<file path="src/rtl/pipe_hazard_ctrl_if.sv">
// Hazard-control bundle between the pipeline datapath and pipe_hazard_ctrl.
// The datapath side (master) drives stage status and receives the
// stall/flush/bubble controls plus the error flag and performance counters.
interface pipe_hazard_ctrl_if;
  logic [4:0]  D_rs1_index;
  logic [4:0]  D_rs2_index;
  logic        D_use_rs1;
  logic        D_use_rs2;
  logic [4:0]  E_rd_index;
  logic        E_is_load;
  logic        jb;
  logic        M_mem_req;
  logic        M_mem_ready;

  logic        F_stall;
  logic        D_stall;
  logic        E_bubble;
  logic        D_flush;
  logic        M_stall;
  logic        W_bubble;
  logic        mem_err;
  logic [31:0] stall_cnt;
  logic [31:0] flush_cnt;

  modport master (
    output D_rs1_index, D_rs2_index, D_use_rs1, D_use_rs2,
    output E_rd_index, E_is_load, jb, M_mem_req, M_mem_ready,
    input  F_stall, D_stall, E_bubble, D_flush, M_stall, W_bubble,
    input  mem_err, stall_cnt, flush_cnt
  );

  modport slave (
    input  D_rs1_index, D_rs2_index, D_use_rs1, D_use_rs2,
    input  E_rd_index, E_is_load, jb, M_mem_req, M_mem_ready,
    output F_stall, D_stall, E_bubble, D_flush, M_stall, W_bubble,
    output mem_err, stall_cnt, flush_cnt
  );
endinterface

</file>
<file path="src/rtl/pipe_hazard_ctrl.sv">
// Pipeline hazard controller for a five-stage in-order core.
// Resolves load-use, taken branch/jump and data-memory wait hazards into
// stall/flush/bubble controls. The controls are purely combinational; the
// only state is the memory-wait tracker (RUN/WAIT/ERR with a wait counter),
// a sticky timeout flag and two wrapping performance counters.
module pipe_hazard_ctrl #(
  parameter int unsigned MEM_TIMEOUT = 255
) (
  input  logic          clk,
  input  logic          rst,
  pipe_hazard_ctrl_if.slave hz
);

  localparam logic [1:0] RUN  = 2'd0;
  localparam logic [1:0] WAIT = 2'd1;
  localparam logic [1:0] ERR  = 2'd2;

  localparam logic [9:0] TIMEOUT = 10'(MEM_TIMEOUT);

  logic [1:0]  state;
  logic [9:0]  wcnt;
  logic        mem_err_q;
  logic [31:0] stall_cnt;
  logic [31:0] flush_cnt;

  logic        load_use;
  logic        mem_hold;

  logic        f_stall;
  logic        d_stall;
  logic        e_bubble;
  logic        d_flush;
  logic        m_stall;
  logic        w_bubble;

  // A load in E whose destination is a live source of the D instruction.
  // x0 never carries a dependency, and unused operand fields are ignored.
  function automatic logic is_load_use(
    input logic       e_is_load,
    input logic [4:0] e_rd,
    input logic       use1,
    input logic [4:0] rs1,
    input logic       use2,
    input logic [4:0] rs2
  );
    return e_is_load && (e_rd != 5'd0) &&
           ((use1 && (rs1 == e_rd)) || (use2 && (rs2 == e_rd)));
  endfunction

  // Hazard detection from the current stage status.
  always_comb begin
    load_use = is_load_use(hz.E_is_load, hz.E_rd_index,
                           hz.D_use_rs1, hz.D_rs1_index,
                           hz.D_use_rs2, hz.D_rs2_index);
    mem_hold = hz.M_mem_req & ~hz.M_mem_ready;
  end

  // Control outputs, prioritised ERR > memory hold > branch > load-use.
  // A memory hold freezes everything behind M, so a branch or load-use seen
  // during the hold is simply re-evaluated on the cycle the hold releases.
  always_comb begin
    f_stall  = 1'b0;
    d_stall  = 1'b0;
    e_bubble = 1'b0;
    d_flush  = 1'b0;
    m_stall  = 1'b0;
    w_bubble = 1'b0;
    if (rst) begin
      if (state == ERR || mem_hold) begin
        f_stall  = 1'b1;
        d_stall  = 1'b1;
        m_stall  = 1'b1;
        w_bubble = 1'b1;
      end else if (hz.jb) begin
        d_flush  = 1'b1;
        e_bubble = 1'b1;
      end else if (load_use) begin
        f_stall  = 1'b1;
        d_stall  = 1'b1;
        e_bubble = 1'b1;
      end
    end
  end

  // Memory-wait tracker. wcnt counts cycles spent in WAIT; holding past
  // MEM_TIMEOUT wait cycles parks the controller in ERR until reset.
  // Leaving WAIT happens whenever the hold is gone (normally M_mem_ready).
  always_ff @(posedge clk) begin
    if (!rst) begin
      state     <= RUN;
      wcnt      <= 10'd0;
      mem_err_q <= 1'b0;
    end else begin
      case (state)
        RUN: begin
          if (mem_hold) begin
            state <= WAIT;
            wcnt  <= 10'd1;
          end
        end
        WAIT: begin
          if (!mem_hold) begin
            state <= RUN;
            wcnt  <= 10'd0;
          end else if (wcnt == TIMEOUT) begin
            state     <= ERR;
            mem_err_q <= 1'b1;
          end else begin
            wcnt <= wcnt + 10'd1;
          end
        end
        ERR: begin
          state <= ERR;
        end
        default: begin
          state <= RUN;
          wcnt  <= 10'd0;
        end
      endcase
    end
  end

  // Performance counters; both wrap silently at 2^32.
  always_ff @(posedge clk) begin
    if (!rst) begin
      stall_cnt <= 32'd0;
      flush_cnt <= 32'd0;
    end else begin
      stall_cnt <= stall_cnt + {31'd0, f_stall};
      flush_cnt <= flush_cnt + {31'd0, d_flush};
    end
  end

  assign hz.F_stall   = f_stall;
  assign hz.D_stall   = d_stall;
  assign hz.E_bubble  = e_bubble;
  assign hz.D_flush   = d_flush;
  assign hz.M_stall   = m_stall;
  assign hz.W_bubble  = w_bubble;
  assign hz.mem_err   = mem_err_q;
  assign hz.stall_cnt = stall_cnt;
  assign hz.flush_cnt = flush_cnt;

endmodule

</file>
<file path="src/flat_wrapper.sv">
// flat-port wrapper written by rule: the top's interface ports become plain ports
module pipe_hazard_ctrl_flat 
#(
  parameter int unsigned MEM_TIMEOUT = 255
)
  (clk, rst, hz_D_rs1_index, hz_D_rs2_index, hz_D_use_rs1, hz_D_use_rs2, hz_E_rd_index, hz_E_is_load, hz_jb, hz_M_mem_req, hz_M_mem_ready, hz_F_stall, hz_D_stall, hz_E_bubble, hz_D_flush, hz_M_stall, hz_W_bubble, hz_mem_err, hz_stall_cnt, hz_flush_cnt);
  pipe_hazard_ctrl_if hz_i ();
  input  logic clk;
  input  logic rst;
  input wire logic [$bits(hz_i.D_rs1_index)-1:0] hz_D_rs1_index;
  input wire logic [$bits(hz_i.D_rs2_index)-1:0] hz_D_rs2_index;
  input wire logic [$bits(hz_i.D_use_rs1)-1:0] hz_D_use_rs1;
  input wire logic [$bits(hz_i.D_use_rs2)-1:0] hz_D_use_rs2;
  input wire logic [$bits(hz_i.E_rd_index)-1:0] hz_E_rd_index;
  input wire logic [$bits(hz_i.E_is_load)-1:0] hz_E_is_load;
  input wire logic [$bits(hz_i.jb)-1:0] hz_jb;
  input wire logic [$bits(hz_i.M_mem_req)-1:0] hz_M_mem_req;
  input wire logic [$bits(hz_i.M_mem_ready)-1:0] hz_M_mem_ready;
  output wire logic [$bits(hz_i.F_stall)-1:0] hz_F_stall;
  output wire logic [$bits(hz_i.D_stall)-1:0] hz_D_stall;
  output wire logic [$bits(hz_i.E_bubble)-1:0] hz_E_bubble;
  output wire logic [$bits(hz_i.D_flush)-1:0] hz_D_flush;
  output wire logic [$bits(hz_i.M_stall)-1:0] hz_M_stall;
  output wire logic [$bits(hz_i.W_bubble)-1:0] hz_W_bubble;
  output wire logic [$bits(hz_i.mem_err)-1:0] hz_mem_err;
  output wire logic [$bits(hz_i.stall_cnt)-1:0] hz_stall_cnt;
  output wire logic [$bits(hz_i.flush_cnt)-1:0] hz_flush_cnt;
  assign hz_i.D_rs1_index = hz_D_rs1_index;
  assign hz_i.D_rs2_index = hz_D_rs2_index;
  assign hz_i.D_use_rs1 = hz_D_use_rs1;
  assign hz_i.D_use_rs2 = hz_D_use_rs2;
  assign hz_i.E_rd_index = hz_E_rd_index;
  assign hz_i.E_is_load = hz_E_is_load;
  assign hz_i.jb = hz_jb;
  assign hz_i.M_mem_req = hz_M_mem_req;
  assign hz_i.M_mem_ready = hz_M_mem_ready;
  assign hz_F_stall = hz_i.F_stall;
  assign hz_D_stall = hz_i.D_stall;
  assign hz_E_bubble = hz_i.E_bubble;
  assign hz_D_flush = hz_i.D_flush;
  assign hz_M_stall = hz_i.M_stall;
  assign hz_W_bubble = hz_i.W_bubble;
  assign hz_mem_err = hz_i.mem_err;
  assign hz_stall_cnt = hz_i.stall_cnt;
  assign hz_flush_cnt = hz_i.flush_cnt;
  pipe_hazard_ctrl #(.MEM_TIMEOUT(MEM_TIMEOUT)) u_core (.clk(clk), .rst(rst), .hz(hz_i));
endmodule
</file>
<file path="config.mk">
export PLATFORM = ihp-sg13g2
export DESIGN_NAME = pipe_hazard_ctrl_flat
export DESIGN_NICKNAME = d
export VERILOG_FILES = /design/src/rtl/pipe_hazard_ctrl_if.sv /design/src/rtl/pipe_hazard_ctrl.sv /design/src/flat_wrapper.sv
export SDC_FILE = /design/constraint.sdc
export NUM_CORES = 1
export LEC_CHECK = 0
export BUFFER_PORTS_ARGS = -buffer_cell sg13g2_buf_4
export CAP_MARGIN = 0
export CORE_MARGIN = 35
export CORE_UTILIZATION = 50
export CTS_CLUSTER_SIZE = 5
export DETAILED_ROUTE_END_ITERATION = 6
export GPL_TIMING_DRIVEN = 0
export PLACE_DENSITY = 0.74
export SYNTH_ARGS = -nofsm -noshare
export SYNTH_HDL_FRONTEND = slang
export SYNTH_SLANG_ARGS = --single-unit
</file>
<file path="constraint.sdc">
create_clock -name clk -period 1.7 [get_ports clk]
set_input_delay 0.17 -clock clk [delete_from_list [all_inputs] [get_ports clk]]
set_output_delay 0.17 -clock clk [all_outputs]
set_load 0.05 [all_outputs]
</file>
* Yosys cells after proc, flatten, opt, wreduce, memory -nomap -nowiden *
Index checks and enable logic that the tools add are counted.

cells by class
  bitwise logic cells = 3
  eq/ne operators = 8
  reduce and logical (&&, ||, !) cells = 11
  add/sub/neg operators = 3
  multiplexer cells = 20

operators with widths
  kind                     number
  $add A32 B1 Y32          2
  $mux W10                 3
  $pmux W10 S3             1
  $mux W1                  12
  $add A10 B1 Y10 const B  1
  $eq A10 B8 Y1 const B    1
  $eq A5 B5 Y1             2
  $mux W2                  3
  $ne A3 B3 Y1 const B     2
  $pmux W2 S3              1
  $reduce_and A3 Y1        2
  $reduce_bool A5 Y1       1
  $logic_and A1 B1 Y1      4
  $eq A2 B1 Y1 const B     1
  $eq A2 B2 Y1 const B     1
  $logic_not A2 Y1         1
  $logic_or A1 B1 Y1       2
  $ne A2 B1 Y1 const B     1
  $not A1 Y1               2
  $reduce_and A2 Y1        1
  $and A1 B1 Y1            1

storage, ports and cells
  bits of input ports = 23
  register bits = 77

* Longest topological paths before layout *
Gate-level depths: netlist (run 1).

  depth in word-level cells = 9
  gate-level depth with buffers = 9
  gate-level depth less buffers = 7

* Worst setup path after synthesis (run 1) *
Ideal clock, no wire load.

  path kind = flip-flop to flip-flop
  start point = register u_core.stall_cnt[4], in the netlist u_core.hz.stall_cnt[4]
  end point = register u_core.stall_cnt[22], in the netlist u_core.hz.stall_cnt[22]
  setup time = 118 ps
  setup slack = 137 ps
  arrival = 1445 ps
  required time = 1582 ps
  clock period less this slack = 1563 ps
  buffers on the path = 2
  stages on the path, launching flop included = 9
  cell sequence = dfrbpq_1 -> and4_1 -> buf_8 -> and4_2 -> nand4_1 -> o21ai_1 -> buf_4 -> nand4_1 -> mux2_1

between the ends
  word-level cells in the longest chain between the ends = 1

ends and longest elaborated chain
  element                 line                     text
  from (decl)             pipe_hazard_ctrl.sv:23   logic [31:0] stall_cnt;
  from (signal assigned)  pipe_hazard_ctrl.sv:129  stall_cnt <= stall_cnt + {31'd0, f_stall};
  $add A32 B1 Y32         pipe_hazard_ctrl.sv:129

No other way between the ends.
A chain may end at the register's enable or synchronous reset.

* Final worst setup path (run 1) *
  start point = input hz_E_rd_index[0]
  end point = output hz_D_stall

between the ends
  word-level cells in the longest chain between the ends = 8

ends and longest elaborated chain
  element                line                    text
  from (decl)            flat_wrapper.sv:14      input wire logic [$bits(hz_i.E_rd_index)-1:0] hz_E_rd_index;
  $eq A5 B5 Y1           pipe_hazard_ctrl.sv:47  ((use1 && (rs1 == e_rd)) || (use2 && (rs2 == e_rd)));
  $logic_and A1 B1 Y1    pipe_hazard_ctrl.sv:47
  $logic_or A1 B1 Y1     pipe_hazard_ctrl.sv:47
  $logic_and A1 B1 Y1 *  pipe_hazard_ctrl.sv:46  return e_is_load && (e_rd != 5'd0) &&
  $mux W1 *              pipe_hazard_ctrl.sv:77  end else if (load_use) begin
  $mux W1 *              pipe_hazard_ctrl.sv:74  end else if (hz.jb) begin
  $mux W1 *              pipe_hazard_ctrl.sv:69  if (state == ERR || mem_hold) begin
  $mux W1 *              pipe_hazard_ctrl.sv:68  if (rst) begin
  to (decl)              flat_wrapper.sv:20      output wire logic [$bits(hz_i.D_stall)-1:0] hz_D_stall;

Every way passes the cells marked *; elsewhere a longest branch is shown, timed or not.

==> results by group, run 1 <==
CTS
  • Clk sink count: 77
  • Clock-pin slew on the worst setup and hold paths: 0.03 ns
  • Clock Root Buffer: sg13g2_buf_4
  • Clock latency reported for the late side of the worst-skew pair: 0.33 ns
  • Number of clock buffers inserted by TritonCTS: 17
  • Hold_buf cts: 0
  • Clk buf depth: 2
  • TritonCTS clock tree: done
  • CTS H-tree depth: 4

Timing
  • Pins over their fanout limit: 1
  • Clk_skew: 0.00258 ns
  • Unrepaired setup endpoints after global routing: no
  • Worst hold-check slack: 0.108 ns
  • Achievable frequency: 631 MHz
  • Pins over their slew limit: 0
  • Least-Margin Pin Slew: 0.308 ns
  • Hold Violations, Final: 0
  • Total of endpoints with negative setup slack in the final report: 0
  • Headroom to the max-slew limit: 0.877
  • Final min period: 1.59 ns
  • Tcrit/Tclk final: 0.933
  • Final worst slack: 0.114 ns

Final layout
  • Layout Cells excl Fill: 692
  • Area overhead of the layout relative to synthesis: 31.9%
  • Share of post-route cells with drive strength above 1: 0.198
  • Fill cell total of the finished layout: 769
  • Most common library cell in the layout ignoring fill and taps: sg13g2_buf_4
  • Layout Nets: 714
  • Antenna diode count: 0
  • Commonest non-fill, non-tap cells in the layout: sg13g2_buf_4 (96), sg13g2_tiehi (77), sg13g2_nor2_1 (71), sg13g2_dfrbpq_1 (70)

Die
  • Num tapcells: 0
  • Vertical die dimension: 195 microns
  • I/O pin total: 94
  • Die width: 195 microns
  • Floorplan core area: 15100 sq um
  • Initial Utilization: 0.517
  • Number of placement rows: 32
  • Area of the die: 38000 sq um

GRT
  • Overall Global Routing Usage: 0.0591
  • Vias in the first global route: 3817
  • Metal4 track demand over resource: 0
  • Number of antenna violations at the first check in global routing: 0
  • GR Util Metal2: 0.145
  • Most utilized layer in the global route result: Metal2
  • Global-route wire length before repair: 26100 microns
  • Overflow after GRT: 0
  • Pin count of the biggest net entering global routing: 17
  • Fraction of Metal3 tracks used by global routing: 0.0960

Worst setup path
  • Slowest cell delay on critical path: 0.16 ns
  • Nature of the critical path startpoint: input pin
  • Series of cell instances along the critical path: buf_4, xor2_1, nor4_1, a22oi_1, buf_1, o21ai_1, buf_2, buf_2, buf_4, buf_4, buf_8
  • Critical path data arrival time: 1.42 ns
  • Register-to-register path setup slack: 0.16 ns
  • Critical Setup Path Class: input pin to primary output
  • Cell class contributing the biggest share of worst-path delay: buffers and inverters
  • Required time at the endpoint of the critical path: 1.53 ns
  • Capturing element type of the critical path: primary output
  • Crit Path Max Fanout: 8
  • CP bufs+invs: 7
  • Most repeated library cell on the critical path: sg13g2_buf_4
  • Cell type of the slowest stage on the worst timing path: sg13g2_nor4_1

Status
  • Status: finished, violations left
  • Failing checks: fanout limit

Route
  • 1st-pass router iterations: 6
  • Final ANT Viol Nets: 0
  • Ratio of routed vias to standard cells: 5.39
  • Count of unresolved DRC violations after routing: 0
  • Avg WL per Cell: 24.5 microns
  • Length of routed wiring on Metal2: 9060 microns
  • Metal4 layer wire length in the routed design: 419 microns
  • Routed wire length on Metal3: 7510 microns
  • Total detailed-routing wirelength: 17000 microns
  • Violation count after the first detailed-routing iteration: 180
  • Vias post-DR: 3732

Placed design
  • Placer Congestion: 0.550
  • Final HPWL from detailed placement: 13900 microns
  • Cell total after placement: 667
  • Worst setup timing slack at the placement stage: -0.0995 ns
  • Number of input and output port buffers inserted: 92

Pwr
  • Max IR drop VDD: 0.0177 V
  • Power density over the cells: 372 nW/um^2
  • Total power draw: 3.82 mW
  • Pleak: 358 nW

Synthesis
  • Yosys warning count: 1
  • Count of distinct cell types in the synthesized netlist: 32
  • Register area share after synthesis: 0.484
  • Number of instances in the synthesized netlist: 485
  • Seq cells post-synth: 77
  • Post-synthesis average cell area: 16.1 sq um
  • Cell area after synthesis: 7800 sq um
  • Most used flip-flop cell after synthesis: sg13g2_dfrbpq_1

Hold path
  • Path class of the lowest-slack min-delay path: input pin to register

Run
  • Count of maximum capacitance violations: 0
cell families (layout without fill, tap and decap cells):
logic type / count (synthesis) / in the layout / share of synthesized area
simple gates: 239 / 239 / 0.273
flops: 77 / 77 / 0.484
compound gates: 41 / 41 / 0.0544
xor+xnor: 52 / 52 / 0.0968
buf+inv: 59 / 190 / 0.0542
other cells: 1 / 77 / 0.000930
mux: 16 / 16 / 0.0372
flip-flops by register name (all words and copies together), names as in the netlist:
| name | count |
|---|---|
| u_core.hz.mem_err | 1 |
| u_core.hz.stall_cnt | 32 |
| u_core.hz.flush_cnt | 32 |
| u_core.state | 2 |
| u_core.wcnt | 10 |
path summary, 6_finish.rpt:
path / start / end / cells past startpoint
setup / recovery: hz_E_rd_index[0] / hz_D_stall / 11
hold / removal: hz_M_mem_ready / u_core.state[0] / 4
hold reg to reg: u_core.hz.stall_cnt[6] / u_core.hz.stall_cnt[6] / 1
setup reg to reg: u_core.hz.stall_cnt[4] / u_core.hz.stall_cnt[28] / 9
worst min-delay path, stage by stage:
cell,delay (ns)
sg13g2_buf_4,0.07
sg13g2_nor2b_1,0.05
sg13g2_nand2b_1,0.07
sg13g2_nor3_1,0.05
cell type report:
cell class / instances / area, sq um / share of cell area
flip-flops and latches: 77 / 3780 / 0.368
multi-input cells: 348 / 3600 / 0.350
repair buffers: 111 / 1510 / 0.147
tie cells: 77 / 559 / 0.0543
clock buffers: 17 / 392 / 0.0381
plain buffers: 30 / 265 / 0.0258
inverters: 29 / 158 / 0.0153
clock inverters: 3 / 16.3 / 0.00159
power breakdown:
part	internal (mW)	total [mW]	switching, mW
clock network	0.713	1.19	0.473
logic	0.0672	0.174	0.107
registers	2.46	2.46	0.00426
total	3.24	3.82	0.584
synthesized netlist by cell type, types with 15 or more instances:
master            n  area share
sg13g2_xor2_1    15       0.028
sg13g2_mux2_1    16       0.037
sg13g2_nand4_1   19       0.027
sg13g2_dfrbpq_1  77        0.48
sg13g2_xnor2_1   37       0.069
sg13g2_nor4_1    16       0.022
sg13g2_nand2_1   37       0.034
sg13g2_buf_1     21       0.020
sg13g2_inv_1     29       0.020
sg13g2_and2_1    26       0.030
sg13g2_o21ai_1   16       0.019
sg13g2_nor2_1    71       0.066
sg13g2_nand3_1   28       0.033
metrics by stage:
stage | instance area, sq um | utilization | TNS, ns
after floorplan | 8350 | - | 0
after global placement | 9690 | 0.642 | 0
after detailed placement | 9790 | 0.648 | -0.422
after CTS | 10200 | 0.676 | 0
after global routing | 10300 | 0.681 | 0
final | 10300 | 0.681 | 0
layer usage:
metal,vias to the layer above,part of all wire
Metal5,-,0
Metal3,69,0.44
Metal4,0,0.025
Metal2,1643,0.53
Metal1,2020,-
what timing repair did:
item,CTS,global route
resized for setup,3,13
endpoints found under the hold margin,0,0
pin swaps,1,4
cloned,0,0
setup buffers,0,5
setup endpoints to repair,2,6
(Power assumes the default switching activity.)
==> run 2, diff against run 1 <==
--- a/config.mk
+++ b/config.mk
@@ -5,6 +5,7 @@
 export SDC_FILE = /design/constraint.sdc
 export NUM_CORES = 1
 export LEC_CHECK = 0
+export ABC_AREA = 1
 export BUFFER_PORTS_ARGS = -buffer_cell sg13g2_buf_4
 export CAP_MARGIN = 0
 export CORE_MARGIN = 35
@@ -12,7 +13,7 @@
 export CTS_CLUSTER_SIZE = 5
 export DETAILED_ROUTE_END_ITERATION = 6
 export GPL_TIMING_DRIVEN = 0
-export PLACE_DENSITY = 0.74
+export PLACE_DENSITY = 0.76
 export SYNTH_ARGS = -nofsm -noshare
 export SYNTH_HDL_FRONTEND = slang
 export SYNTH_SLANG_ARGS = --single-unit
==> run 2 against run 1 <==
- the run ends with fanout limit, setup timing unresolved
- utilization rose by 11 points
- fmax fell by 40%
- sequential power barely moved
- first-iteration DRC count rose by 26%
- die area fell by 7.5%
- clock skew rose by 0.0027 ns
- clock-buffer cell count rose by 12
- critical endpoint is now u_core.hz.flush_cnt[28]
- largest power group unchanged
==> results by group, run 2 <==
Status
  • Status: finished, violations left (unchanged)
  • Failing checks: fanout limit, setup timing (was fanout limit)

Die
  • Num tapcells: 0 (unchanged)
  • Die width: 187 microns (was 195 microns)
  • Number of placement rows: 30 (was 32)
  • Floorplan core area: 13300 sq um (was 15100 sq um)
  • I/O pin total: 94 (unchanged)
  • Area of the die: 35100 sq um (was 38000 sq um)
  • Initial Utilization: 0.519 (was 0.517)
  • Vertical die dimension: 187 microns (was 195 microns)

Worst setup path
  • Nature of the critical path startpoint: register (was input pin)
  • Critical path data arrival time: 2.87 ns (was 1.42 ns)
  • Capturing element type of the critical path: register (was primary output)
  • Critical Setup Path Class: register to register (was input pin to primary output)
  • Required time at the endpoint of the critical path: 1.92 ns (was 1.53 ns)
  • Crit Path Max Fanout: 5 (was 8)

Final layout
  • Share of post-route cells with drive strength above 1: 0.290 (was 0.198)
  • Layout Cells excl Fill: 759 (was 692)
  • Fill cell total of the finished layout: 537 (was 769)
  • Most common library cell in the layout ignoring fill and taps: sg13g2_buf_1 (was sg13g2_buf_4)
  • Commonest non-fill, non-tap cells in the layout: sg13g2_buf_1 (98), sg13g2_buf_4 (95), sg13g2_nor2_1 (79), sg13g2_tiehi (77), sg13g2_dfrbpq_1 (75) (was sg13g2_buf_4 (96), sg13g2_tiehi (77), sg13g2_nor2_1 (71), sg13g2_dfrbpq_1 (70))
  • Registers with the most flip-flops: u_core.hz.flush_cnt (32), u_core.hz.stall_cnt (32), u_core.wcnt (10) (unchanged)
  • Area of the multi-input gates: 2890 sq um (was 3600 sq um)
  • Antenna diode count: 0 (unchanged)
  • Layout Nets: 769 (was 714)
  • Sequential standard cell area: 3780 sq um (about the same)
  • Area overhead of the layout relative to synthesis: 52.1% (was 31.9%)

Route
  • Violation count after the first detailed-routing iteration: 226 (was 180)
  • 1st-pass router iterations: 4 (was 6)
  • Avg WL per Cell: 24.3 microns (was 24.5 microns)
  • Final ANT Viol Nets: 0 (unchanged)
  • Count of unresolved DRC violations after routing: 0 (unchanged)
  • Ratio of routed vias to standard cells: 5.17 (was 5.39)
  • Vias post-DR: 3923 (was 3732)
  • Total detailed-routing wirelength: 18500 microns (was 17000 microns)

Synthesis
  • Number of instances in the synthesized netlist: 460 (was 485)
  • Cell accounting for the most synthesized area: sg13g2_dfrbpq_1 (unchanged)
  • Cell types with the largest area share after synthesis: sg13g2_dfrbpq_1 (55%), sg13g2_nor2_1 (10%), sg13g2_nor3_1 (8.7%) (was sg13g2_dfrbpq_1 (48%), sg13g2_xnor2_1 (6.9%), sg13g2_nor2_1 (6.6%))
  • Seq cells post-synth: 77 (unchanged)
  • Top cell types by occurrence after synthesis: sg13g2_nor2_1 (99), sg13g2_dfrbpq_1 (77), sg13g2_inv_1 (72) (was sg13g2_dfrbpq_1 (77), sg13g2_nor2_1 (71), sg13g2_nand2_1 (37), sg13g2_xnor2_1 (37), sg13g2_inv_1 (29))
  • Count of distinct cell types in the synthesized netlist: 27 (was 32)
  • Most used flip-flop cell after synthesis: sg13g2_dfrbpq_1 (unchanged)
  • Most numerous cell in the Yosys netlist: sg13g2_nor2_1 (was sg13g2_dfrbpq_1)
  • Register area share after synthesis: 0.547 (was 0.484)
  • Post-synthesis average cell area: 15.0 sq um (was 16.1 sq um)
  • Cell area after synthesis: 6890 sq um (was 7800 sq um)
  • Area share of the largest cell type after synthesis: 0.547 (was 0.484)
  • Yosys warning count: 1 (unchanged)

Pwr
  • Max IR drop VDD: 0.0177 V (about the same)
  • Logic pwr share: 0.044 (was 0.046)
  • Pleak: 257 nW (was 358 nW)
  • Net Sw Power: 0.612 mW (was 0.584 mW)
  • Seq pwr share: 0.627 (was 0.644)
  • Switching part of the total: 0.156 (was 0.153)
  • Clock Power Share: 0.329 (was 0.310)
  • Power density over the cells: 375 nW/um^2 (was 372 nW/um^2)
  • Total internal power: 3.32 mW (was 3.24 mW)

Timing
  • Least-Margin Pin Slew: 0.239 ns (was 0.308 ns)
  • Headroom to the max-slew limit: 0.905 (was 0.877)
  • Pins over their fanout limit: 1 (unchanged)
  • Worst hold-check slack: 0.117 ns (was 0.108 ns)
  • Total of endpoints with negative setup slack in the final report: 48 (was 0)
  • Clk_skew: 0.00529 ns (was 0.00258 ns)
  • Hold Violations, Final: 0 (unchanged)
  • Achievable frequency: 377 MHz (was 631 MHz)
  • Final worst slack: -0.956 ns (was 0.114 ns)
  • Final min period: 2.66 ns (was 1.59 ns)
  • Tcrit/Tclk final: 1.56 (was 0.933)
  • Unrepaired setup endpoints after global routing: yes (was no)
  • Pins over their slew limit: 0 (unchanged)

GRT
  • Overflow after GRT: 0 (unchanged)
  • Pin count of the biggest net entering global routing: 17 (unchanged)
  • Overall Global Routing Usage: 0.0743 (was 0.0591)
  • Global-route wire length before repair: 29800 microns (was 26100 microns)
  • Vias in the first global route: 4226 (was 3817)
  • Number of antenna violations at the first check in global routing: 0 (unchanged)

CTS
  • CTS H-tree depth: 4 (unchanged)
  • Clk buf depth: 2 (unchanged)
  • Clock latency reported for the late side of the worst-skew pair: 0.34 ns (was 0.33 ns)
  • Clock-pin slew on the worst setup and hold paths: 0.03 ns (about the same)
  • Number of clock buffers inserted by TritonCTS: 17 (unchanged)
  • Clk sink count: 77 (unchanged)
  • Clock Root Buffer: sg13g2_buf_4 (unchanged)
  • TritonCTS clock tree: done (unchanged)

Placed design
  • Number of input and output port buffers inserted: 92 (unchanged)
  • Worst setup timing slack at the placement stage: -1.46 ns (was -0.0995 ns)
  • Placer Congestion: 0.541 (was 0.550)
  • Final HPWL from detailed placement: 12600 microns (was 13900 microns)
  • Cell total after placement: 637 (was 667)

Hold path
  • Path class of the lowest-slack min-delay path: input pin to register (unchanged)

Run
  • Count of maximum capacitance violations: 0 (unchanged)
run 2: changes by cell type in the layout (fill, tap and decap cells not counted), moves of 22 or more:
| cell | previous run | this run |
|---|---|---|
| sg13g2_inv_1 | 32 | 61 |
| sg13g2_nor3_1 | 13 | 51 |
| sg13g2_and2_1 | 26 | 2 |
| sg13g2_xnor2_1 | 37 | 2 |
| sg13g2_buf_1 | 37 | 98 |
| sg13g2_nor3_2 | 2 | 24 |
run 2: final timing paths:
check	cells after the start	slack [ns]	end	startpoint
max reg2reg	25	-0.96	u_core.hz.flush_cnt[28]	u_core.state[0]
max	25	-0.96	u_core.hz.flush_cnt[28]	u_core.state[0]
min	5	0.12	u_core.state[0]	hz_M_mem_req
min reg2reg	2	0.31	u_core.wcnt[5]	u_core.wcnt[5]
run 2: kinds of logic (layout without fill, tap and decap cells):
kind of cell              count (synthesis)  after routing  synth area share
and+or+nand+nor                         275            275             0.342
buffers and inverters                    84            307            0.0724
DFF                                      77             77             0.547
AOI/OAI and AO/OA                        14             14            0.0184
xor gates and xnor gates                  9              9            0.0190
other                                     1             77           0.00105
run 2: critical path, cell delays in order, from the launching register on:
cell and delay, ns:
sg13g2_dfrbpq_2 0.20, sg13g2_inv_4 0.03, sg13g2_nand2_2 0.03, sg13g2_nand3_1 0.11
sg13g2_nor2_2 0.09, sg13g2_nand2_2 0.07, sg13g2_nor2b_2 0.09, sg13g2_nand3_1 0.13
sg13g2_buf_1 0.10, sg13g2_nor3_2 0.08, sg13g2_buf_1 0.09, sg13g2_nand4_1 0.18
sg13g2_nor3_2 0.12, sg13g2_nand4_1 0.12, sg13g2_buf_2 0.12, sg13g2_nor3_2 0.09
sg13g2_nand4_1 0.16, sg13g2_nor3_2 0.11, sg13g2_nand4_1 0.12, sg13g2_buf_2 0.12
sg13g2_nor3_2 0.10, sg13g2_buf_8 0.12, sg13g2_inv_8 0.03, sg13g2_nor2b_2 0.06
sg13g2_nor2_2 0.04, sg13g2_nor2_2 0.04
run 2: per-stage QoR:
stage	total power, mW	util	cell area [sq um]	TNS, ns
final	3.93	0.789	10500	-24.22
after global routing	4.05	0.789	10500	-33.05
after CTS	3.94	0.797	10600	-27.41
after detailed placement	2.64	0.670	8900	-39.97
after global placement	2.63	0.665	8830	-30.87
after floorplan	2.57	-	7500	-18.66
run 2: layout make-up:
| cell class | instances | share of cell area |
|---|---|---|
| buffer | 10 | 0.00848 |
| clock buffer | 29 | 0.0457 |
| clock inverter | 3 | 0.00156 |
| inverter | 74 | 0.0433 |
| multi-input combinational | 298 | 0.276 |
| sequential | 77 | 0.360 |
| tie | 77 | 0.0533 |
| timing repair buffer | 191 | 0.212 |
run 2: repair_timing:
action	4_1_cts	5_1_grt
hold endpoints to repair	1	0
endpoints found under the setup margin	43	61
pin swaps	24	23
setup buffers	166	35
gates resized for setup	23	66
hold buffers	1	0
run 2: per-layer routing:
| layer | vias up | routed length (microns) | track usage | part of all wire |
|---|---|---|---|---|
| Metal4 | 2 | 764 | 0.0115 | 0.041 |
| Metal2 | 1778 | 10500 | 0.196 | 0.57 |
| Metal1 | 2038 | - | - | - |
| Metal5 | - | 0 | 0 | 0 |
| Metal3 | 105 | 7260 | 0.100 | 0.39 |
run 2: power by group through the flow:
| stage | Combinational (mW) | Sequential, mW | Clock [mW] |
|---|---|---|---|
| after floorplan | 0.0791 | 2.49 | 0 |
| after global placement | 0.144 | 2.49 | 0 |
| after detailed placement | 0.152 | 2.49 | 0 |
| after CTS | 0.163 | 2.46 | 1.32 |
| after global routing | 0.192 | 2.46 | 1.39 |
| final | 0.174 | 2.46 | 1.29 |
==> run 3, diff against run 2 <==
--- a/config.mk
+++ b/config.mk
@@ -14,6 +14,7 @@
 export DETAILED_ROUTE_END_ITERATION = 6
 export GPL_TIMING_DRIVEN = 0
 export PLACE_DENSITY = 0.76
+export SETUP_SLACK_MARGIN = 0.4
 export SYNTH_ARGS = -nofsm -noshare
 export SYNTH_HDL_FRONTEND = slang
 export SYNTH_SLANG_ARGS = --single-unit
==> run 3 against run 2 <==
- the run still ends with fanout limit, setup timing unresolved
- global-route usage is 0.24 points higher
- clock power increased by 3%
- hold slack improved by 0.018 ns
- first-iteration DRC count grew 70%
- sequential cell count unchanged
- critical path depth rose by 11
- design area grew 14%
- via count grew 27%
- clock skew increased by 0.0025 ns
- critical path type unchanged
==> results by group, run 3 (synthesis results as in run 2) <==
Status
  • Status: finished, violations left (unchanged)
  • Failing checks: fanout limit, setup timing (unchanged)

Worst setup path
  • Depth of the worst register-to-register path: 36 (was 25)
  • End of the worst register-to-register path: u_core.hz.stall_cnt[7] (was u_core.hz.flush_cnt[28])
  • Cell class contributing the biggest share of worst-path delay: buffers and inverters (was simple AND/OR/NAND/NOR gates)
  • Most repeated library cell on the critical path: sg13g2_buf_1 (was sg13g2_nor3_2)
  • Slowest cell delay on critical path: 0.19 ns (was 0.20 ns)
  • Required time at the endpoint of the critical path: 1.90 ns (was 1.92 ns)
  • Worst setup startpoint: u_core.state[0] (unchanged)
  • Cell count along the critical path: 36 (was 25)
  • Critical path data arrival time: 3.11 ns (was 2.87 ns)
  • Nature of the critical path startpoint: register (unchanged)
  • Cell type of the slowest stage on the worst timing path: sg13g2_dfrbpq_2 (unchanged)
  • Critical R2R Launch: u_core.state[0] (unchanged)
  • Register-to-register path setup slack: -1.20 ns (was -0.96 ns)
  • Critical Setup Path Class: register to register (unchanged)
  • Capturing element type of the critical path: register (unchanged)
  • CP bufs+invs: 26 (was 7)
  • Crit Path Max Fanout: 3 (was 5)

Route
  • Final ANT Viol Nets: 0 (unchanged)
  • Avg WL per Cell: 29.0 microns (was 24.3 microns)
  • Vias post-DR: 4975 (was 3923)
  • Violation count after the first detailed-routing iteration: 385 (was 226)
  • Ratio of routed vias to standard cells: 5.75 (was 5.17)
  • Metal4 layer wire length in the routed design: 2690 microns (was 764 microns)
  • Total detailed-routing wirelength: 25100 microns (was 18500 microns)
  • Count of unresolved DRC violations after routing: 0 (unchanged)
  • Length of routed wiring on Metal2: 13300 microns (was 10500 microns)
  • Routed wire length on Metal3: 9110 microns (was 7260 microns)
  • 1st-pass router iterations: 4 (unchanged)

Timing
  • Least-Margin Pin Slew: 0.302 ns (was 0.239 ns)
  • Pins over their fanout limit: 1 (unchanged)
  • Clk_skew: 0.00775 ns (was 0.00529 ns)
  • Hold Violations, Final: 0 (unchanged)
  • Unrepaired setup endpoints after global routing: yes (unchanged)
  • Final min period: 2.90 ns (was 2.66 ns)
  • Headroom to the max-slew limit: 0.880 (was 0.905)
  • Final total negative setup slack: -50.41 ns (was -24.22 ns)
  • Pins over their slew limit: 0 (unchanged)
  • Total of endpoints with negative setup slack in the final report: 67 (was 48)
  • Tcrit/Tclk final: 1.71 (was 1.56)
  • Final worst slack: -1.20 ns (was -0.956 ns)
  • Achievable frequency: 345 MHz (was 377 MHz)

GRT
  • Vias in the first global route: 4395 (was 4226)
  • Number of antenna violations at the first check in global routing: 0 (unchanged)
  • Pin count of the biggest net entering global routing: 17 (unchanged)
  • Overflow after GRT: 0 (unchanged)
  • Overall Global Routing Usage: 0.0766 (was 0.0743)
  • Global-route wire length before repair: 31300 microns (was 29800 microns)

Placed design
  • Number of input and output port buffers inserted: 92 (unchanged)
  • Cell total after placement: 637 (unchanged)
  • Final HPWL from detailed placement: 12500 microns (was 12600 microns)
  • Placer Congestion: 0.530 (was 0.541)

Pwr
  • Pleak: 203 nW (was 257 nW)
  • Power density over the cells: 338 nW/um^2 (was 375 nW/um^2)
  • Max IR drop VDD: 0.00716 V (was 0.0177 V)

Final layout
  • Registers with the most flip-flops: u_core.hz.flush_cnt (32), u_core.hz.stall_cnt (32), u_core.wcnt (10) (unchanged)
  • Area overhead of the layout relative to synthesis: 72.9% (was 52.1%)
  • Layout Cells excl Fill: 865 (was 759)
  • Most common library cell in the layout ignoring fill and taps: sg13g2_buf_1 (unchanged)
  • Antenna diode count: 0 (unchanged)
  • Fill cell total of the finished layout: 380 (was 537)
  • Layout Nets: 876 (was 769)
  • Sequential standard cell area: 3780 sq um (about the same)
  • Area of the multi-input gates: 3280 sq um (was 2890 sq um)
  • Commonest non-fill, non-tap cells in the layout: sg13g2_buf_1 (161), sg13g2_buf_4 (88), sg13g2_tiehi (77), sg13g2_dfrbpq_1 (74), sg13g2_nor2_2 (54) (was sg13g2_buf_1 (98), sg13g2_buf_4 (95), sg13g2_nor2_1 (79), sg13g2_tiehi (77), sg13g2_dfrbpq_1 (75))
  • Share of post-route cells with drive strength above 1: 0.415 (was 0.290)
  • Final design utilization: 0.897 (was 0.789)

Hold path
  • Terminating pin of the worst hold path: u_core.state[0] (unchanged)
  • Hold Path Origin: hz_M_mem_req (unchanged)
  • Worst hold path stage count: 5 (unchanged)
  • Path class of the lowest-slack min-delay path: input pin to register (unchanged)

CTS
  • Clock Root Buffer: sg13g2_buf_4 (unchanged)
  • Clock-pin slew on the worst setup and hold paths: 0.03 ns (about the same)
  • Clk buf depth: 2 (unchanged)
  • Clock latency reported for the late side of the worst-skew pair: 0.34 ns (about the same)
  • TritonCTS clock tree: done (unchanged)
  • Number of clock buffers inserted by TritonCTS: 17 (unchanged)
  • Clk sink count: 77 (unchanged)
  • CTS H-tree depth: 4 (unchanged)

Die
  • Initial Utilization: 0.519 (unchanged)
  • I/O pin total: 94 (unchanged)
  • Num tapcells: 0 (unchanged)
  • Area of the die: 35100 sq um (unchanged)
  • Vertical die dimension: 187 microns (unchanged)
  • Number of placement rows: 30 (unchanged)
  • Floorplan core area: 13300 sq um (unchanged)
  • Die width: 187 microns (unchanged)

Run
  • Count of maximum capacitance violations: 0 (unchanged)
==> run 3: cell count changes in the layout (fill, tap and decap cells not counted), moves of 11 or more <==
cell,previous run,this run
sg13g2_nor2_1,79,47
sg13g2_buf_8,22,33
sg13g2_buf_2,13,51
sg13g2_nor2_2,22,54
sg13g2_nand2_2,13,26
sg13g2_buf_1,98,161
sg13g2_nand2_1,36,23
sg13g2_inv_2,12,24
sg13g2_inv_1,61,45
sg13g2_nor3_1,51,22
sg13g2_nor3_2,24,53
==> run 3: final cells by class <==
| type | instances | area share |
|---|---|---|
| clock buffer | 28 | 0.0396 |
| multi-input combinational | 298 | 0.275 |
| clock inverter | 3 | 0.00137 |
| tie | 77 | 0.0469 |
| buffer | 10 | 0.0102 |
| inverter | 74 | 0.0411 |
| timing repair buffer | 298 | 0.269 |
| sequential | 77 | 0.317 |
==> run 3: per-stage QoR <==
stage          hold WS [ns]  total power, mW  area (sq um)  worst slack [ns]
2_1_floorplan         0.277             2.57          7520            -0.941
4_1_cts               0.108             3.96         11100            -0.911
3_3_place_gp          0.292             2.63          8860             -1.21
3_5_place_dp          0.297             2.64          8930             -1.47
5_1_grt               0.123             4.12         11900             -1.36
6_report              0.135             4.03         11900             -1.20
==> run 3: worst max path at each step <==
stage / end / slack, ns
after detailed placement: u_core.hz.stall_cnt[31] / -1.47
after global routing: u_core.hz.stall_cnt[7] / -1.36
after CTS: u_core.hz.flush_cnt[30] / -0.91
after floorplan: u_core.hz.flush_cnt[28] / -0.94
after global placement: u_core.hz.flush_cnt[28] / -1.21
final: u_core.hz.stall_cnt[7] / -1.20
==> run 3: report_power, final <==
part           switching (mW)  internal (mW)
Combinational           0.135         0.0969
Clock                   0.545          0.787
Sequential            0.00505           2.46
==> run 3: layer usage <==
layer,track usage,share of wire
Metal5,0,0.0010
Metal4,0.00194,0.11
Metal3,0.104,0.36
Metal2,0.212,0.53
==> run 3: timing repair <==
action	CTS	global route
setup buffers	167	29
hold buffers	1	0
setup endpoints to repair	64	76
hold endpoints to repair	1	0
pin swaps	47	45
gates resized for setup	102	125
==> run 3: tightest hold or removal path, delay by kind of cell <==
kind                   cells  cell delay (ns)
buffers and inverters      2             0.11
AND/OR/NAND/NOR            2             0.10
AO/OA/AOI/OAI              1             0.06
